### config.mk
export PLATFORM = ihp-sg13g2
export DESIGN_NAME = cpu_sequencer_flat
export DESIGN_NICKNAME = d
export VERILOG_FILES = /design/src/rtl/cpu_pkg.sv /design/src/rtl/cpu_sequencer_if.sv /design/src/rtl/cpu_sequencer.sv /design/src/flat_wrapper.sv
export SDC_FILE = /design/constraint.sdc
export NUM_CORES = 1
export LEC_CHECK = 0
export BUFFER_PORTS_ARGS = -buffer_cell sg13g2_buf_2
export CAP_MARGIN = 15
export CORE_MARGIN = 20
export CORE_UTILIZATION = 30
export CTS_CLUSTER_SIZE = 6
export DETAILED_ROUTE_END_ITERATION = 8
export MAX_ROUTING_LAYER = Metal4
export SYNTH_ARGS = -nofsm -noshare
export SYNTH_HDL_FRONTEND = slang
export SYNTH_SLANG_ARGS = --single-unit
### constraint.sdc
create_clock -name CLK -period 1.5 [get_ports CLK]
set_clock_uncertainty 0.2 [all_clocks]
set_input_delay 0.3 -clock CLK [delete_from_list [all_inputs] [get_ports CLK]]
set_output_delay 0.3 -clock CLK [all_outputs]
set_load 0.02 [all_outputs]
### src/rtl/cpu_pkg.sv
// cpu_pkg: definitions shared by the accumulator CPU's sequencer and decoder.
//   - 4-bit opcode constants (the decoder uses the same values)
//   - control-state enum for the fetch/execute sequencer
package cpu_pkg;

   localparam logic [3:0] OP_LDA       = 4'd0;
   localparam logic [3:0] OP_STA       = 4'd1;
   localparam logic [3:0] OP_ADD       = 4'd2;
   localparam logic [3:0] OP_SUB       = 4'd3;
   localparam logic [3:0] OP_JMP       = 4'd4;
   localparam logic [3:0] OP_JMI       = 4'd5;
   localparam logic [3:0] OP_JEQ       = 4'd6;
   localparam logic [3:0] OP_STP       = 4'd7;
   localparam logic [3:0] OP_LDI       = 4'd8;
   localparam logic [3:0] OP_MAX_LEGAL = 4'd8;

   typedef enum logic [1:0] {
      S_FETCH = 2'd0,
      S_EXEC1 = 2'd1,
      S_EXEC2 = 2'd2,
      S_HALT  = 2'd3
   } state_t;

endpackage

### src/rtl/cpu_sequencer_if.sv
// cpu_sequencer_if: bundle between the sequencer, instruction memory,
// decoder and run control.
//   master : sequencer side (drives state flags, IR, OPERAND, status)
//   slave  : memory/decoder/run-control side (drives MEM_Q, EXTRA, STEP*)
interface cpu_sequencer_if #(
   parameter int DATA_W = 16,
   parameter int OP_W   = 4,
   parameter int ADDR_W = 8,
   parameter int CNT_W  = 16
) ();
   logic [DATA_W-1:0] MEM_Q;
   logic              EXTRA;
   logic              STEP_MODE;
   logic              STEP;
   logic              FETCH;
   logic              EXEC1;
   logic              EXEC2;
   logic              HALTED;
   logic [OP_W-1:0]   IR;
   logic [ADDR_W-1:0] OPERAND;
   logic              ILLEGAL;
   logic [CNT_W-1:0]  INSTR_COUNT;

   modport master (
      input  MEM_Q, EXTRA, STEP_MODE, STEP,
      output FETCH, EXEC1, EXEC2, HALTED, IR, OPERAND, ILLEGAL, INSTR_COUNT
   );

   modport slave (
      output MEM_Q, EXTRA, STEP_MODE, STEP,
      input  FETCH, EXEC1, EXEC2, HALTED, IR, OPERAND, ILLEGAL, INSTR_COUNT
   );
endinterface

### src/rtl/cpu_sequencer.sv
// cpu_sequencer: control-state sequencer and instruction register.
//   CLK   : rising-edge clock
//   RESET : synchronous, active-high; wins over everything, including S_HALT
//   bus   : cpu_sequencer_if.master
//           in  MEM_Q (valid in FETCH), EXTRA (sampled in EXEC1),
//               STEP_MODE/STEP (run control, sampled in FETCH only)
//           out FETCH/EXEC1/EXEC2/HALTED (one-hot state), IR, OPERAND,
//               ILLEGAL (sticky), INSTR_COUNT (wrapping)
// Every output is a flop or a decode of flops only; no input reaches an
// output combinationally.
module cpu_sequencer
   import cpu_pkg::*;
#(
   parameter int DATA_W = 16,
   parameter int OP_W   = 4,
   parameter int ADDR_W = 8,
   parameter int CNT_W  = 16
) (
   input  logic            CLK,
   input  logic            RESET,
   cpu_sequencer_if.master bus
);

   state_t            state, state_nxt;
   logic [OP_W-1:0]   ir;
   logic [ADDR_W-1:0] operand;
   logic              illegal;
   logic [CNT_W-1:0]  instr_count;
   logic              go;

   // Pad bits between opcode and operand carry no meaning here.
   logic              unused_pad;
   assign unused_pad = ^bus.MEM_Q;

   // Single-step: STEP held high behaves like free-running.
   assign go = !bus.STEP_MODE || bus.STEP;

   always_ff @(posedge CLK) begin
      if (RESET) state <= S_FETCH;
      else       state <= state_nxt;
   end

   always_comb begin
      state_nxt = state;
      case (state)
         S_FETCH: if (go) state_nxt = S_EXEC1;
         S_EXEC1: begin
            // STP wins over EXTRA.
            if (ir == OP_W'(OP_STP)) state_nxt = S_HALT;
            else if (bus.EXTRA)      state_nxt = S_EXEC2;
            else                     state_nxt = S_FETCH;
         end
         S_EXEC2: state_nxt = S_FETCH;
         S_HALT:  state_nxt = S_HALT;
         default: state_nxt = S_FETCH;
      endcase
   end

   // IR/OPERAND load only on the FETCH->EXEC1 edge so the decoder sees
   // them stable for the whole execute phase.
   always_ff @(posedge CLK) begin
      if (RESET) begin
         ir          <= '0;
         operand     <= '0;
         illegal     <= 1'b0;
         instr_count <= '0;
      end else begin
         if (state == S_FETCH && go) begin
            ir          <= bus.MEM_Q[DATA_W-1 -: OP_W];
            operand     <= bus.MEM_Q[ADDR_W-1:0];
            instr_count <= instr_count + CNT_W'(1);
         end
         if (state == S_EXEC1 && ir > OP_W'(OP_MAX_LEGAL))
            illegal <= 1'b1;
      end
   end

   assign bus.FETCH       = (state == S_FETCH);
   assign bus.EXEC1       = (state == S_EXEC1);
   assign bus.EXEC2       = (state == S_EXEC2);
   assign bus.HALTED      = (state == S_HALT);
   assign bus.IR          = ir;
   assign bus.OPERAND     = operand;
   assign bus.ILLEGAL     = illegal;
   assign bus.INSTR_COUNT = instr_count;

endmodule

### src/flat_wrapper.sv
// flat-port wrapper written by rule: the top's interface ports become plain ports
module cpu_sequencer_flat import cpu_pkg::*;
#(
   parameter int DATA_W = 16,
   parameter int OP_W   = 4,
   parameter int ADDR_W = 8,
   parameter int CNT_W  = 16
)
  (CLK, RESET, bus_MEM_Q, bus_EXTRA, bus_STEP_MODE, bus_STEP, bus_FETCH, bus_EXEC1, bus_EXEC2, bus_HALTED, bus_IR, bus_OPERAND, bus_ILLEGAL, bus_INSTR_COUNT);
  cpu_sequencer_if #(.DATA_W(DATA_W), .OP_W(OP_W), .ADDR_W(ADDR_W), .CNT_W(CNT_W)) bus_i ();
  input  logic CLK;
  input  logic RESET;
  input wire logic [$bits(bus_i.MEM_Q)-1:0] bus_MEM_Q;
  input wire logic [$bits(bus_i.EXTRA)-1:0] bus_EXTRA;
  input wire logic [$bits(bus_i.STEP_MODE)-1:0] bus_STEP_MODE;
  input wire logic [$bits(bus_i.STEP)-1:0] bus_STEP;
  output wire logic [$bits(bus_i.FETCH)-1:0] bus_FETCH;
  output wire logic [$bits(bus_i.EXEC1)-1:0] bus_EXEC1;
  output wire logic [$bits(bus_i.EXEC2)-1:0] bus_EXEC2;
  output wire logic [$bits(bus_i.HALTED)-1:0] bus_HALTED;
  output wire logic [$bits(bus_i.IR)-1:0] bus_IR;
  output wire logic [$bits(bus_i.OPERAND)-1:0] bus_OPERAND;
  output wire logic [$bits(bus_i.ILLEGAL)-1:0] bus_ILLEGAL;
  output wire logic [$bits(bus_i.INSTR_COUNT)-1:0] bus_INSTR_COUNT;
  assign bus_i.MEM_Q = bus_MEM_Q;
  assign bus_i.EXTRA = bus_EXTRA;
  assign bus_i.STEP_MODE = bus_STEP_MODE;
  assign bus_i.STEP = bus_STEP;
  assign bus_FETCH = bus_i.FETCH;
  assign bus_EXEC1 = bus_i.EXEC1;
  assign bus_EXEC2 = bus_i.EXEC2;
  assign bus_HALTED = bus_i.HALTED;
  assign bus_IR = bus_i.IR;
  assign bus_OPERAND = bus_i.OPERAND;
  assign bus_ILLEGAL = bus_i.ILLEGAL;
  assign bus_INSTR_COUNT = bus_i.INSTR_COUNT;
  cpu_sequencer #(.DATA_W(DATA_W), .OP_W(OP_W), .ADDR_W(ADDR_W), .CNT_W(CNT_W)) u_core (.CLK(CLK), .RESET(RESET), .bus(bus_i));
endmodule
Word level (Yosys, flattened, before mapping)
Index checks and enable logic that the tools add are counted.
{"block": "word_totals", "register_bits": 31, "latchBits": 0, "mem_bits_rw": 0, "romBits": 0, "inputBits": 21, "out_inout_bits": 33, "elab_cells": 21, "mem_count": 0}
{"block": "classes", "n_addsub": 1, "n_mul": 0, "div": 0, "n_lt_le_gt_ge": 1, "n_eq_ne": 5, "shift": 0, "mux": 4, "n_bitwise": 0, "n_reduce_logical": 5}
{"op": "$add 16x1->16 const B", "count": 1}
{"op": "$pmux 2 s4", "count": 1}
{"op": "$mux 2", "count": 3}
{"op": "$eq 2x2->1 const B", "count": 2}
{"op": "$eq 4x3->1 const B", "count": 1}
{"op": "$gt 4x4->1 const B", "count": 1}
{"op": "$eq 2x1->1 const B", "count": 1}
{"op": "$logic_and 1x1->1", "count": 2}
{"op": "$logic_not 2->1", "count": 1}
{"op": "$ne 2x1->1 const B", "count": 1}
{"op": "$logic_not 1->1", "count": 1}
{"op": "$logic_or 1x1->1", "count": 1}

Depth between registers and ports, before layout
Gate-level depths: netlist (run 1).
{"block": "depth", "word_depth": 4, "ltp_mapped": 6, "ltp_nobuf": 4}

Worst setup path after synthesis (run 1)
Ideal clock, no wire load.
{"block": "synth_path", "path_type": "reg-to-reg", "from": "register u_core.instr_count[2], in the netlist u_core.bus.INSTR_COUNT[2]", "to": "register u_core.instr_count[11], in the netlist u_core.bus.INSTR_COUNT[11]", "setup_time_ns": 0.122, "arrival_ns": 0.979, "required_ns": 1.178, "path_slack_ns": 0.199, "stages_incl_launch_ff": 6, "n_path_buf": 1, "period_less_slack_ns": 1.301, "cell_sequence": "dfrbpq_1 > and4_1 > nand4_1 > buf_2 > nor3_1 > mux2_1"}
{"block": "synth_via", "elab_chain_len": 1}
{"item": "from (decl)", "line_no": "cpu_sequencer.sv:28", "rtl": "logic [CNT_W-1:0] instr_count;"}
{"item": "from (signal assigned)", "line_no": "cpu_sequencer.sv:71", "rtl": "instr_count <= instr_count + CNT_W'(1);"}
{"item": "$add 16x1->16", "line_no": "cpu_sequencer.sv:71"}
No other way between the ends.
A chain may end at the register's enable or synchronous reset.

Worst setup path in the final report (run 1)
{"block": "layout_path", "from": "register u_core.instr_count[0], in the netlist u_core.bus.INSTR_COUNT[0]", "to": "register u_core.instr_count[9], in the netlist u_core.bus.INSTR_COUNT[9]"}
Same word-level chain as after synthesis.

==> results of run 1 <==
==> cell usage in the layout, fill, tap and decap left out <==
master,instances
a21o_1,1
a21oi_1,23
and2_1,6
and3_1,1
and4_1,3
buf_1,10
buf_2,51
buf_4,9
dfrbpq_1,31
inv_1,7
mux2_1,2
nand2_1,27
nand2b_1,1
nand3_1,9
nand3b_1,5
nand4_1,6
nor2_1,9
nor2_2,1
nor2b_1,6
nor3_1,3
o21ai_1,8
or2_1,1
or3_1,2
tiehi,31
xnor2_1,2
xor2_1,3
==> registers in the layout, indices dropped and copies added (netlist names) <==
| signal | cells |
|---|---|
| u_core.bus.INSTR_COUNT | 16 |
| u_core.bus.OPERAND | 8 |
| u_core.bus.IR | 4 |
| u_core.state | 2 |
| u_core.bus.ILLEGAL | 1 |
==> layer usage <==
metal | global-route usage, % | vias to the layer above | wire length, um
Metal5 | - | - | 0
Metal4 | 0 | 0 | 91
Metal3 | 7.13 | 24 | 2530
Metal2 | 11.0 | 560 | 3020
Metal1 | - | 741 | -
==> cell families after synthesis <==
logic type             count (synthesis)  share of synthesized area [%]
AO/OA/AOI/OAI                         32                           10.6
XOR/XNOR                               5                           2.62
flip-flops                            31                           54.9
AND/OR/NAND/NOR                       80                           26.0
multiplexers                           2                           1.31
buffers and inverters                 15                           4.27
other                                  1                          0.262
==> worst reg2reg max path, stage by stage (launching register included) <==
cell      delay [ns]
dfrbpq_1        0.23
and4_1          0.19
nand4_1         0.19
buf_1           0.18
or3_1           0.17
a21oi_1         0.07
==> metrics by stage <==
stage / utilization (%) / instance area, um^2 / hold slack, ns
floorplan: - / 2980 / 0.114
detailed placement: 39.6 / 3430 / 0.0916
CTS: 41.2 / 3570 / 0.0339
finish: 41.2 / 3570 / 0.0485
global placement: 39.6 / 3430 / 0.0860
global route: 41.2 / 3570 / 0.0279
==> power by group through the flow <==
| stage | Sequential [uW] | Clock [uW] | Combinational (uW) |
|---|---|---|---|
| after global routing | 1180 | 474 | 173 |
| after detailed placement | 1190 | 0 | 157 |
| after floorplan | 1210 | 0 | 73.6 |
| after global placement | 1190 | 0 | 156 |
| after CTS | 1180 | 441 | 158 |
| final | 1180 | 421 | 155 |
==> worst min-delay path by stage <==
stage                     startpoint                     to  depth (start not counted)
2_1_floorplan        u_core.state[0]        u_core.state[1]                          2
3_3_place_gp   u_core.bus.OPERAND[6]  u_core.bus.OPERAND[6]                          2
3_5_place_dp   u_core.bus.OPERAND[6]  u_core.bus.OPERAND[6]                          2
4_1_cts                 bus_MEM_Q[7]  u_core.bus.OPERAND[7]                          3
5_1_grt                 bus_MEM_Q[1]  u_core.bus.OPERAND[1]                          3
6_report                bus_MEM_Q[7]  u_core.bus.OPERAND[7]                          3
==> cell usage after synthesis (all sizes together) <==
cell type / instances / area share (%)
nand4: 6 / 2.4
or2: 1 / 0.33
xnor2: 2 / 1.0
nor3: 3 / 0.98
and2: 6 / 2.0
tiehi: 1 / 0.26
nor2: 10 / 2.8
inv: 6 / 1.2
xor2: 3 / 1.6
nand2: 27 / 7.1
nand2b: 1 / 0.33
nand3b: 5 / 2.3
dfrbpq: 31 / 55
nand3: 9 / 3.0
and4: 3 / 1.6
mux2: 2 / 1.3
a21oi: 23 / 7.5
a21o: 1 / 0.46
o21ai: 8 / 2.6
or3: 2 / 0.92
and3: 1 / 0.46
buf: 9 / 3.1
nor2b: 6 / 2.0
==> area by class of cell <==
| class | count | area, um^2 |
|---|---|---|
| Fill cell | 572 | 5100 |
| Tie cell | 31 | 225 |
| Clock inverter | 1 | 5.44 |
| Sequential cell | 31 | 1520 |
| Clock buffer | 9 | 131 |
| Multi-Input combinational cell | 119 | 1120 |
| Timing Repair Buffer | 61 | 535 |
| Inverter | 6 | 32.7 |
==> run metrics, run 1 <==
status=finished, final reports clean; GRT Residual Overflow=0; Core ar.=between 0.008 and 0.009 mm^2; CTS Sinks=31; fmax=between 700 and 800 MHz; Initial Util=31.9%; Pins Over Slew Limit=0; crit path capture type=flop; max_cap viols=0; Worst path slowest cell=dfrbpq_1; Crit path buffers/inverters=1; WP data required=roughly 1.4 ns; Post-CTS Hold Fix Bufs=0; Wirelength per Cell=about 22 um; tap cells=0; wirelength, routed=5640 um; HPWL after detailed placement=between 4000 and 5000 um; synthesized area=0.00277 mm^2; CP delay by family, top=simple AND/OR/NAND/NOR gates; RSZ-0062 raised after global routing=no; final hold viol count=0; clock root buffer=buf_4; Setup violations, final=0; Max Root-Sink Buffers=2; WP depth=5; Setup Buffers After CTS=0; Syn-to-layout area delta=29.1%; vias in the first global route=1350; initial drt markers=51; minimum clock period=about 1.4 ns; Int Power=roughly 1400 uW; Die W=136 um; register area share after synthesis=about 55%; period utilization=91.3%; power density of the placed cells=492 mW/mm^2; reg-to-reg slack, setup=0.13 ns; yosys warns=1; Worst VDD drop=approximately 2.4 mV; Syn Inst Count=166; Slew HR=92.7%; vias post-DR=between 1k and 1.5k; FF-to-FF End=u_core.bus.INSTR_COUNT[9]; DP Worst Slack=roughly 0.11 ns; max-fanout violation count=0; Leak Pwr=0.326 uW; # H-tree levels=3; type of the worst min-delay path=primary input to flop; gr usage total=under 10%; initial antenna violation count=0; Worst path max stage delay=approximately 0.23 ns; I/O pin cnt=between 50 and 60; reg2reg path depth=5; Crit Reg-Reg Startpoint=u_core.bus.INSTR_COUNT[0]; Post-Layout Cell Count=around 260; Net Sw Frac=between 10% and 20%; CTS tree=built; number of port buffers=about 50; CTS clk-pin slew, worst paths=roughly 0.04 ns; Net Sw Power=311 uW; clock power share=between 20% and 30%; CP endpoint=u_core.bus.INSTR_COUNT[9]; Skew-Pair Late Insertion Delay=0.22 ns; CP Data Arrival Time=~1.3 ns; CP Cell Sequence=and4_1 > nand4_1 > buf_1 > or3_1 > a21oi_1; total power=1760 uW; Gate power share=a little under 9%; Unique masters post-synth=26; die height=about 140 um; drt pass-1 iters=4; Die Area=0.0185 mm^2; startpoint types=flop; Ant. Diodes=0; CTS Buf Count=9; residual DRC count=0; largest net degree at the start of global routing=9; #FFs+latches synth=31; Final ANT Viol Nets=0; Flop pwr share=between 60 and 70%; Vias per Instance=5.14; CP Launch Point=u_core.bus.INSTR_COUNT[0]; Rows=24; Nets=280; post-CTS resize count=0; Final WS setup=approximately 0.13 ns; Crit Path Class=flop to flop; Slew @ Worst Pin=0.183 ns; GP Congestion=~0.63; share of cells above drive strength 1=23.6%; CP max FO=7; placed insts=between 200 and 250; setup TNS=0 ns; first-pass GRT wire length=about 8600 um; Post-Syn Area per Cell=between 15 and 20 um^2
Power figures use the tool's default switching activity.
==> run 2: changes to the inputs <==
--- a/config.mk
+++ b/config.mk
@@ -5,6 +5,7 @@
 export SDC_FILE = /design/constraint.sdc
 export NUM_CORES = 1
 export LEC_CHECK = 0
+export ABC_AREA = 1
 export BUFFER_PORTS_ARGS = -buffer_cell sg13g2_buf_2
 export CAP_MARGIN = 15
 export CORE_MARGIN = 20
==> run 2 against run 1 <==
The flow now finishes with violations (negative setup slack). Sequential cell count unchanged. Hold slack got worse by 0.018 ns. Non-clock buffer count increased by 20. Core utilization increased by 4.5 points. Setup slack got worse by 0.24 ns. Critical path depth increased by 7. First-iteration DRC count decreased by 14%. Power increased by 3.8%. Clock power increased by 12%. Wire length decreased by 4.8%. Critical path type unchanged. Largest power group unchanged.
==> run metrics, run 2 <==
final hold viol count=0; Vias per Instance=roughly 4.5; # fillers=approximately 500; I/O pin cnt=54; vias post-DR=approximately 1.2k; most frequent cells in the layout=51 x buf_2, 35 x buf_1, 31 x tiehi; status=finished with violations; first-pass GRT wire length=~8000 um; CTS Sinks=31; CTS tree=built; Nets=just under 300; Setup violations, final=4; HPWL after detailed placement=4240 um; post-synth top area cell=dfrbpq_1; minimum clock period=1.61 ns; max_cap viols=0; Post-Syn Area per Cell=16.2 um^2; Slew HR=between 90% and 100%; Syn Inst Count=approximately 150; Worst VDD drop=roughly 3.5 mV; drt pass-1 iters=3; CP Data Arrival Time=about 1.5 ns; yosys warns=1; setup TNS=-0.237 ns; Die W=131 um; Final ANT Viol Nets=0; Crit Path Class=flop to flop; register area share after synthesis=approximately 61%; placed cell areas=roughly 0.0033 mm^2; Ant. Diodes=0; CTS clk-pin slew, worst paths=0.04 ns; CTS Buf Count=9; FF-to-FF End=u_core.bus.INSTR_COUNT[13]; Slew @ Worst Pin=around 0.20 ns; Die Area=about 0.017 mm^2; Max Root-Sink Buffers=2; commonest cells in the netlist=31 x dfrbpq_1, 27 x inv_1, 18 x nor2_1, 15 x a21oi_1, 15 x o21ai_1; startpoint types=flop; power density of the placed cells=roughly 500 mW/mm^2; DP Worst Slack=-0.205 ns; Rows=23; worst hold start=RESET; Wirelength per Cell=just under 20 um; GP Congestion=just over 0.6; tap cells=0; max-fanout violation count=0; clock root buffer=buf_4; Skew-Pair Late Insertion Delay=0.22 ns; RSZ-0062 raised after global routing=yes; number of port buffers=49; Unique masters post-synth=17; most common library cell in the layout ignoring fill and taps=buf_2; initial drt markers=44; #FFs+latches synth=31; crit path capture type=flop; # H-tree levels=3; GRT Residual Overflow=0; CP max FO=3; initial antenna violation count=0; area share of the largest cell type after synthesis=between 60 and 70%; WP data required=approximately 1.4 ns; Area contributors post-synth=dfrbpq_1 61%, inv_1 5.9%, a21oi_1 5.4%, o21ai_1 5.4%, nor2_1 5.2%; Initial Util=between 30% and 40%; Final WS setup=-0.107 ns; reg-to-reg slack, setup=-0.11 ns; failing checks=negative setup slack; period utilization=107%; wirelength, routed=5370 um; Crit Reg-Reg Startpoint=u_core.state[0]; synthesized area=between 0.002 and 0.0025 mm^2; gr usage total=6.22%; type of the worst min-delay path=primary input to flop; Syn-to-layout area delta=44.2%; Hold EP=u_core.bus.INSTR_COUNT[5]; Pins Over Slew Limit=0; fmax=approximately 620 MHz; total power=around 1800 uW; top-count cell post-synth=dfrbpq_1; Worst Hold Depth=2; Finished Cell Area=0.00360 mm^2; vias in the first global route=between 1k and 1.5k; residual DRC count=0; reg2reg path depth=12; max reg flops=16; Leak Pwr=between 0.2 and 0.3 uW; share of cells above drive strength 1=approximately 29%; Core ar.=roughly 0.0079 mm^2; top_reg_cell synth=dfrbpq_1; largest net degree at the start of global routing=9; die height=roughly 130 um
run 2: area by class of cell:
type | instances | area (um^2) | share of cell area [%]
sequential | 31 | 1520 | 42.2
inverter | 27 | 152 | 4.23
clock inverter | 1 | 5.44 | 0.151
clock buffer | 15 | 174 | 4.83
tie | 31 | 225 | 6.24
timing repair buffer | 81 | 688 | 19.1
multi-input combinational | 90 | 838 | 23.3
run 2: report_power, final:
part | switching, uW | internal [uW]
combinational | 105 | 62.7
clock | 206 | 266
sequential | 14.7 | 1170
run 2: kinds of logic (layout without fill, tap and decap cells):
| logic type | after synthesis | count (layout) | synth area share, % |
|---|---|---|---|
| AO/OA/AOI/OAI | 30 | 30 | 10.9 |
| buffers and inverters | 32 | 124 | 7.33 |
| flip-flops | 31 | 31 | 60.8 |
| other | 1 | 31 | 0.290 |
| AND/OR/NAND/NOR | 60 | 60 | 20.7 |
run 2: timing repair:
item,CTS,global route
setup buffers,4,6
hold buffers,0,0
resized for setup,0,14
endpoints found under the hold margin,0,0
endpoints found under the setup margin,4,6
pin swaps,0,6
run 2: worst max-delay path: stages, from the launching register on:
cell and delay [ns]:
dfrbpq_2 0.19, nor2_2 0.08, nand2_2 0.07, nor2_2 0.07, nand4_1 0.15, nor3_2 0.12, nand4_1 0.11, buf_2 0.11
buf_4 0.08, nor2_2 0.06, and2_2 0.12, nor2_2 0.04, nor3_2 0.08
run 2: worst max-delay path by stage:
stage / start / to / slack, ns / depth (start not counted)
finish: u_core.state[0] / u_core.bus.INSTR_COUNT[13] / -0.11 / 12
global route: u_core.state[1] / u_core.bus.INSTR_COUNT[13] / -0.21 / 12
CTS: u_core.state[0] / u_core.bus.INSTR_COUNT[15] / -0.05 / 11
detailed placement: bus_STEP / u_core.bus.INSTR_COUNT[15] / -0.20 / 13
global placement: bus_STEP / u_core.bus.INSTR_COUNT[15] / -0.19 / 13
floorplan: u_core.state[0] / u_core.bus.INSTR_COUNT[13] / -0.19 / 10
run 2: metrics by stage:
stage,instances,util (%),hold WS (ns)
2_1_floorplan,184,-,0.0961
3_3_place_gp,251,41.8,0.0763
4_1_cts,271,44.5,0.0277
5_1_grt,276,45.7,0.0253
6_report,276,45.7,0.0307
3_5_place_dp,251,41.8,0.0780
run 2: routing by layer:
metal	wire [um]	track usage [%]	vias to the layer above	part of all wire [%]
Metal1	-	-	727	-
Metal2	3180	12.0	507	59
Metal3	2150	6.44	2	40
Metal4	46	0.190	0	0.86
Metal5	0	-	-	0
